### config.mk
export PLATFORM = asap7
export DESIGN_NAME = uart_tx_arbiter
export DESIGN_NICKNAME = d
export VERILOG_FILES = /design/src/rtl/uart_tx_arbiter.sv
export SDC_FILE = /design/constraint.sdc
export NUM_CORES = 1
export LEC_CHECK = 0
export ABC_AREA = 0
export BUFFER_PORTS_ARGS = -buffer_cell BUFx4_ASAP7_75t_R
export CAP_MARGIN = 20
export CORE_UTILIZATION = 52
export CORNER = BC
export CTS_CLUSTER_DIAMETER = 50
export DETAILED_ROUTE_END_ITERATION = 6
export PLACE_DENSITY_LB_ADDON = 0.05
export SYNTH_ARGS = -nofsm -noshare
export SYNTH_HDL_FRONTEND = slang
export SYNTH_SLANG_ARGS = --single-unit
export TNS_END_PERCENT = 10
### constraint.sdc
# times in ps, capacitances in fF
create_clock -name clk -period 170 [get_ports clk]
set_input_delay 8.5 -clock clk [delete_from_list [all_inputs] [get_ports clk]]
set_output_delay 8.5 -clock clk [all_outputs]
set_load 2 [all_outputs]
### src/rtl/uart_tx_arbiter.sv
// Two-requester round-robin front end for a byte-wide UART transmitter.
// Issues one byte per handshake, then tracks the transmitter's busy flag with a start timeout.
module uart_tx_arbiter #(
   parameter int         BUSY_TIMEOUT = 16,
   parameter logic [2:0] BAUD_RESET   = 3'd7
) (
   input  logic       clk,
   input  logic       reset,
   input  logic       enable,
   input  logic       req0,
   input  logic       req1,
   input  logic [7:0] data0,
   input  logic [7:0] data1,
   output logic       ack0,
   output logic       ack1,
   input  logic [2:0] baud_cfg,
   input  logic       baud_cfg_wr,
   input  logic       clear_err,
   input  logic       Tx_BUSY,
   output logic [7:0] Tx_DATA,
   output logic       Tx_WR,
   output logic       Tx_EN,
   output logic [2:0] baud_select,
   output logic       grant,
   output logic       busy,
   output logic       timeout_err
);

   typedef enum logic [1:0] {
      IDLE       = 2'd0,
      ISSUE      = 2'd1,
      WAIT_START = 2'd2,
      WAIT_END   = 2'd3
   } state_t;

   localparam logic [4:0] TIMEOUT_CNT = 5'(BUSY_TIMEOUT);

   state_t     state_q, state_d;
   logic [4:0] cnt_q, cnt_d;
   logic [7:0] tx_data_q, tx_data_d;
   logic       tx_wr_q, tx_wr_d;
   logic       ack0_q, ack0_d;
   logic       ack1_q, ack1_d;
   logic       tx_en_q, tx_en_d;
   logic [2:0] baud_q, baud_d;
   logic       grant_q, grant_d;
   logic       busy_q, busy_d;
   logic       err_q, err_d;

   logic       arb_go;
   logic       winner;
   logic [4:0] cnt_inc;

   always_comb begin
      // On a tie the requester that did not win last time goes next.
      winner  = (req0 & req1) ? ~grant_q : ~req0;
      arb_go  = (state_q == IDLE) & enable & ~Tx_BUSY & (req0 | req1);
      cnt_inc = cnt_q + 5'd1;

      state_d   = state_q;
      cnt_d     = cnt_q;
      tx_data_d = tx_data_q;
      tx_wr_d   = 1'b0;
      ack0_d    = 1'b0;
      ack1_d    = 1'b0;
      tx_en_d   = enable;
      baud_d    = baud_q;
      grant_d   = grant_q;
      err_d     = err_q & ~clear_err;

      case (state_q)
         IDLE: begin
            if (arb_go) begin
               state_d   = ISSUE;
               tx_data_d = winner ? data1 : data0;
               tx_wr_d   = 1'b1;
               ack0_d    = ~winner;
               ack1_d    = winner;
               grant_d   = winner;
            end else if (baud_cfg_wr) begin
               baud_d = baud_cfg;
            end
         end
         ISSUE: begin
            state_d = WAIT_START;
            cnt_d   = 5'd0;
         end
         WAIT_START: begin
            if (!enable) begin
               state_d = IDLE;
               cnt_d   = 5'd0;
            end else if (Tx_BUSY) begin
               state_d = WAIT_END;
               cnt_d   = 5'd0;
            end else if (cnt_inc == TIMEOUT_CNT) begin
               // Set has priority over a simultaneous clear_err.
               err_d   = 1'b1;
               state_d = IDLE;
               cnt_d   = 5'd0;
            end else begin
               cnt_d = cnt_inc;
            end
         end
         WAIT_END: begin
            if (!enable || !Tx_BUSY) begin
               state_d = IDLE;
            end
         end
         default: begin
            state_d = IDLE;
            cnt_d   = 5'd0;
         end
      endcase

      busy_d = (state_d != IDLE);
   end

   always_ff @(posedge clk or negedge reset) begin
      if (!reset) begin
         state_q   <= IDLE;
         cnt_q     <= 5'd0;
         tx_data_q <= 8'h00;
         tx_wr_q   <= 1'b0;
         ack0_q    <= 1'b0;
         ack1_q    <= 1'b0;
         tx_en_q   <= 1'b0;
         baud_q    <= BAUD_RESET;
         grant_q   <= 1'b1;
         busy_q    <= 1'b0;
         err_q     <= 1'b0;
      end else begin
         state_q   <= state_d;
         cnt_q     <= cnt_d;
         tx_data_q <= tx_data_d;
         tx_wr_q   <= tx_wr_d;
         ack0_q    <= ack0_d;
         ack1_q    <= ack1_d;
         tx_en_q   <= tx_en_d;
         baud_q    <= baud_d;
         grant_q   <= grant_d;
         busy_q    <= busy_d;
         err_q     <= err_d;
      end
   end

   assign Tx_DATA     = tx_data_q;
   assign Tx_WR       = tx_wr_q;
   assign ack0        = ack0_q;
   assign ack1        = ack1_q;
   assign Tx_EN       = tx_en_q;
   assign baud_select = baud_q;
   assign grant       = grant_q;
   assign busy        = busy_q;
   assign timeout_err = err_q;

endmodule

### Word level (Yosys, flattened, before mapping)

Cells that the tools add are included.

| storage, ports and cells | value |
|---|---|
| register bits | 25 |
| bits in latches | 0 |
| memory bits (writable) | 0 |
| bits in read-only memories | 0 |
| input port bits | 27 |
| memories kept | 0 |

| cells by class | value |
|---|---|
| add/sub/neg operators | 1 |
| multipliers | 0 |
| div/mod/pow operators | 0 |
| order comparisons | 0 |
| equality and inequality tests | 4 |
| shift-type cells | 0 |
| muxes and demuxes | 22 |
| bitwise gates (word level) | 12 |
| reductions and logical operators | 8 |

Operators by type and width:

| cell | number |
|---|---|
| 5-bit 2-to-1 mux | 3 |
| 1-bit 2-to-1 mux | 11 |
| 2-bit 2-to-1 mux | 5 |
| 5-bit case mux with 2 select lines | 1 |
| 8-bit 2-to-1 mux | 1 |
| 2-bit case mux with 4 select lines | 1 |
| 1-bit inverter | 6 |
| 5-bit by 1-bit adder with 5-bit output (second input constant) | 1 |
| 1-bit AND | 5 |
| 5-bit equality test (second input constant) | 1 |
| 2-bit equality test (second input constant) | 2 |
| 2-bit nonzero test | 2 |
| 3-bit AND reduction | 1 |
| 2-bit by 1-bit equality test with 1-bit output (second input constant) | 1 |
| 1-bit zero test | 2 |
| 2-bit zero test | 1 |
| 2-bit AND reduction | 1 |
| 1-bit logical OR | 1 |
| 1-bit OR | 1 |

### Logic depth before layout (Yosys ltp)

| logic depth | value |
|---|---|
| word-level depth | 7 |
| mapped depth | 5 |

### Worst setup path before layout

Ideal clock, no wire load.

| timing path | value |
|---|---|
| kind | reg2reg |
| start point | register state_q[0] |
| end point | register tx_data_q[0], in the netlist Tx_DATA[0] |
| library setup time | 14.7 ps |
| data arrival time | 148.0 ps |
| required time | 155.3 ps |
| path slack | 7.3 ps |
| cell stages (with the launch flop) | 6 |
| clock period less this slack | 162.7 ps |
| cell sequence | DFFASRHQNx1 > INVx2 > OR5x1 > BUFx6f > NAND2x1 > OA31x2 |

| between the ends | value |
|---|---|
| word-level cells in the longest chain between the ends | 5 |

Ends and longest elaborated chain:

| what | RTL line | text |
|---|---|---|
| from (decl) | 38 | `state_t state_q, state_d;` |
| from (signal assigned) | 132 | `state_q <= state_d;` |
| 2-bit zero test (*) | 57, 71 |  |
| 1-bit AND (3 in series) | 57 | `arb_go = (state_q == IDLE) & enable & ~Tx_BUSY & (req0 \| req1);` |
| 2-bit AND reduction (no source line) (*) | -- |  |
| to (signal assigned) | 134 | `tx_data_q <= tx_data_d;` |
| to (decl) | 40 | `logic [7:0] tx_data_q, tx_data_d;` |

Every way passes the cells marked *; elsewhere a longest branch is shown, timed or not.
A chain may end at the register's enable or synchronous reset.

### Worst setup path after layout

| timing path | value |
|---|---|
| start point | register cnt_q[1] |
| end point | register err_q, in the netlist timeout_err |

| between the ends | value |
|---|---|
| word-level cells in the longest chain between the ends | 6 |

Ends and longest elaborated chain:

| what | RTL line | text |
|---|---|---|
| from (decl) | 39 | `logic [4:0] cnt_q, cnt_d;` |
| from (signal assigned) | 133 | `cnt_q <= cnt_d;` |
| 5-bit by 1-bit adder with 5-bit output | 58 | `cnt_inc = cnt_q + 5'd1;` |
| 5-bit equality test | 95 | `end else if (cnt_inc == TIMEOUT_CNT) begin` |
| 1-bit 2-to-1 mux | 95 |  |
| 1-bit 2-to-1 mux | 92 | `end else if (Tx_BUSY) begin` |
| 1-bit 2-to-1 mux | 89 | `if (!enable) begin` |
| 1-bit 2-to-1 mux | 71 | `case (state_q)` |
| net err_d | 48 | `logic err_q, err_d;` |
| to (signal assigned) | 142 | `err_q <= err_d;` |
| to (decl) | 48 |  |

The timed path passes the listed nets, and every way through them passes these cells.

==> summary.md <==
| Metric | Value |
|---|---|
| Hold WS | around 2.0 ps |
| Status | complete, no violations |
| Vias in the first global route | between 1k and 1.5k |
| Worst-margin pin slew | a little over 80 ps |
| Req. time, crit path | 193 ps |
| Die W | between 8 and 9 µm |
| WL M2 | 121 µm |
| H-tree lvl count | 1 |
| Final net count | ~250 |
| Post_cts resized | 0 |
| Critical-path maximum fanout | 4 |
| CTS Buf Count | 3 |
| Leakage power | roughly 0.014 µW |
| Synth Instances | between 100 and 150 |
| Io pins | 45 |
| CP Class | flop to flop |
| Final hold vios | 0 |
| Setup TNS | 0 ps |
| Clk slew on worst S/H paths | 30 ps |
| Row cnt | 22 |
| Maximum VDD drop | roughly 8300 µV |
| Post CTS Setup Buffer Count | 0 |
| Normalized max-slew margin | between 70% and 80% |
| Post-synthesis xor/xnor area fraction | less than 1% |
| DRC viols | 0 |
| Adder-cell share of the synthesized area | 0% |
| Effective utilization at floorplan | between 50% and 60% |
| Routed WL per cell | ~1.3 µm |
| Overflow after GRT | 0 |
| R2r startpoint | cnt_q[1]$_DFFE_PN0P_ |
| Post-route setup slack | between 7 and 8 ps |
| Avg Inst Size Synth | ~0.15 µm² |
| Top sig layer | M5 |
| Crit path time final | 163 ps |
| First-pass GRT wire length | between 500 and 600 µm |
| Post-synth cell types | 25 |
| Hpwl dp | 275 µm |
| Worst Setup SP | cnt_q[1]$_DFFE_PN0P_ |
| Reg-to-Reg End | timeout_err$_DFF_PN0_ |
| Root Driver | BUFx2 |
| Worst hold path depth | 3 |
| Simple-gate area share of the yosys netlist | 23.0% |
| WL final | roughly 350 µm |
| Die Height | between 8 and 9 µm |
| Area delta synth->final | 41.9% |
| Placed cells | 248 |
| Routed vias | around 1.4k |
| GRT Total Usage | 7.04% |
| Fillers | between 150 and 200 |
| FF+latch count, synth | 25 |
| Crit path capture | timeout_err$_DFF_PN0_ |
| Fin cells | around 260 |
| Crit end category | flop |
| CTS tree | done |
| Largest net degree at the start of global routing | 26 |
| Cts hold-fix bufs | 11 |
| M4 WL | roughly 37 µm |
| Slew Limit Fails | 0 |
| Drt pass-1 iters | 2 |
| Later-pin clock latency in the skew report | approximately 36 ps |
| Unrepaired setup endpoints after global routing | false |
| Startpoint Class | flop |
| Synth Cell Area | roughly 19 µm² |
| Clk sinks | 25 |
| Core region area | roughly 36 µm² |
| FF-to-FF setup slack | approximately 7.5 ps |
| CTS max path bufs | 2 |
| Main combinational cell family by area after synthesis | simple AND/OR/NAND/NOR gates |
| Antenna Cells | 0 |
| Tcrit/Tclk final | between 90 and 100% |
| Initial DRC count | 14 |
| Max-cap violations | 0 |
| Sequential share of the synthesized area | about half |
| Die area | about 66 µm² |
| M3 routed WL | about 170 µm |
| Compound-Gate Fraction of Synth Area | between 10% and 20% |
| Hold Path Class | primary input to flop |
| Crit path DAT | roughly 190 ps |
| Fmax | 6150 MHz |
| R2r worst-path depth | 4 |
| Skew final | around 3.2 ps |
| ANT nets after route | 0 |
| PwrDens | 33,600 nW/µm² |
| Setup Viol. Count Final | 0 |
| Share of cells above drive strength 1 | a little under half |
| Synth Warn # | 1 |
| Via/cell ratio | roughly 5.4 |
| Routability-driven placement congestion ratio | just over 0.5 |
| Place WS | 13.0 ps |
| Port-buffer cells | 44 |
-- where the power goes --
| group | total, µW | leakage [µW] | internal, µW | switching [µW] |
|---|---|---|---|---|
| sequential | 346 | 0.00282 | 294 | 51.9 |
| clock | 95.9 | 0.000174 | 31.7 | 64.2 |
| combinational | 479 | 0.0112 | 282 | 198 |
-- layer usage --
metal	GRT usage (%)	vias up
M4	3.00	21
M2	13.4	753
M5	3.93	0
M6	0	0
M1	-	567
M3	14.4	91
M7	0	-
-- flip-flops by register name, indices dropped and copies added, names as in the netlist --
register and count:
grant 1, Tx_WR 1, Tx_DATA 8, baud_select 3
busy 1, timeout_err 1, ack1 1, state_q 2
Tx_EN 1, ack0 1, cnt_q 5
-- cell usage after synthesis --
cell type     n  area share (%)
OAI21x1       1            0.60
BUFx2         1            0.38
AND4x1        2             1.1
AND3x1        4             1.8
OR4x1         3             1.6
OA31x2        9              10
TIEHIx1       1            0.23
NOR2x1        3             1.4
DFFASRHQNx1  25              49
OR3x1         2            0.90
NOR2x2        2             1.5
AO21x1       10             4.5
INVx2         1            0.30
OA21x2        1            0.53
OR2x2         2            0.90
BUFx12f       1             1.4
AO32x1        1            0.60
AOI21x1       2             1.2
OR5x1         1            0.60
XNOR2x2       1            0.83
AND5x1        1            0.60
BUFx6f        1            0.75
INVx1        29             6.6
AND2x2       19             8.6
NAND2x1       9             4.1
-- layout by cell type, fill, tap and decap left out, drive strengths merged --
cell,instances
OA21,1
AND2,19
AND5,1
XNOR2,1
AND3,4
OR2,2
BUF,66
AND4,2
AOI21,2
OA31,9
AO32,1
INV,30
OR3,2
OR5,1
OR4,3
NOR2,5
TIEHI,25
AO21,10
NAND2,9
OAI21,1
DFFASRHQN,25
-- worst max-delay path: stages, from the launching register on --
cell and delay (ps):
DFFASRHQNx1 50, OR3x1 30, OR4x1 32, OR4x1 30
OAI21x1 6
-- area by class of cell --
type                       count  area [µm²]  share of cell area [%]
timing repair buffer          62        5.96                    21.7
sequential                    25        9.48                    34.5
clock buffer                   4       0.292                    1.06
tie                           25        1.09                    3.98
inverter                      30        1.33                    4.83
multi-input combinational     73        8.02                    29.2
tap                           44        1.28                    4.67
-- through the flow --
step	power, µW	area, µm²	util (%)
3_5_place_dp	826	26.4	73.4
3_3_place_gp	819	26.4	73.4
4_1_cts	925	27.5	76.4
5_1_grt	952	27.5	76.4
6_report	922	27.5	76.4
2_1_floorplan	653	20.4	-
-- cells by family (layout without fill, tap and decap cells) --
kind of cell	count (synthesis)	after routing
other	1	25
DFF	25	25
AOI/OAI and AO/OA	24	24
and+or+nand+nor	48	48
xor gates and xnor gates	1	1
buffers and inverters	33	96
-- worst min-delay path by stage --
stage,from,end
CTS,enable,Tx_EN$_DFF_PN0_
detailed placement,enable,Tx_EN$_DFF_PN0_
floorplan,reset,baud_select[0]$_DFFE_PN1P_
global placement,enable,Tx_EN$_DFF_PN0_
finish,data1[6],Tx_DATA[6]$_DFFE_PN0P_
global route,data1[5],Tx_DATA[5]$_DFFE_PN0P_
Power figures use the tool's default switching activity.
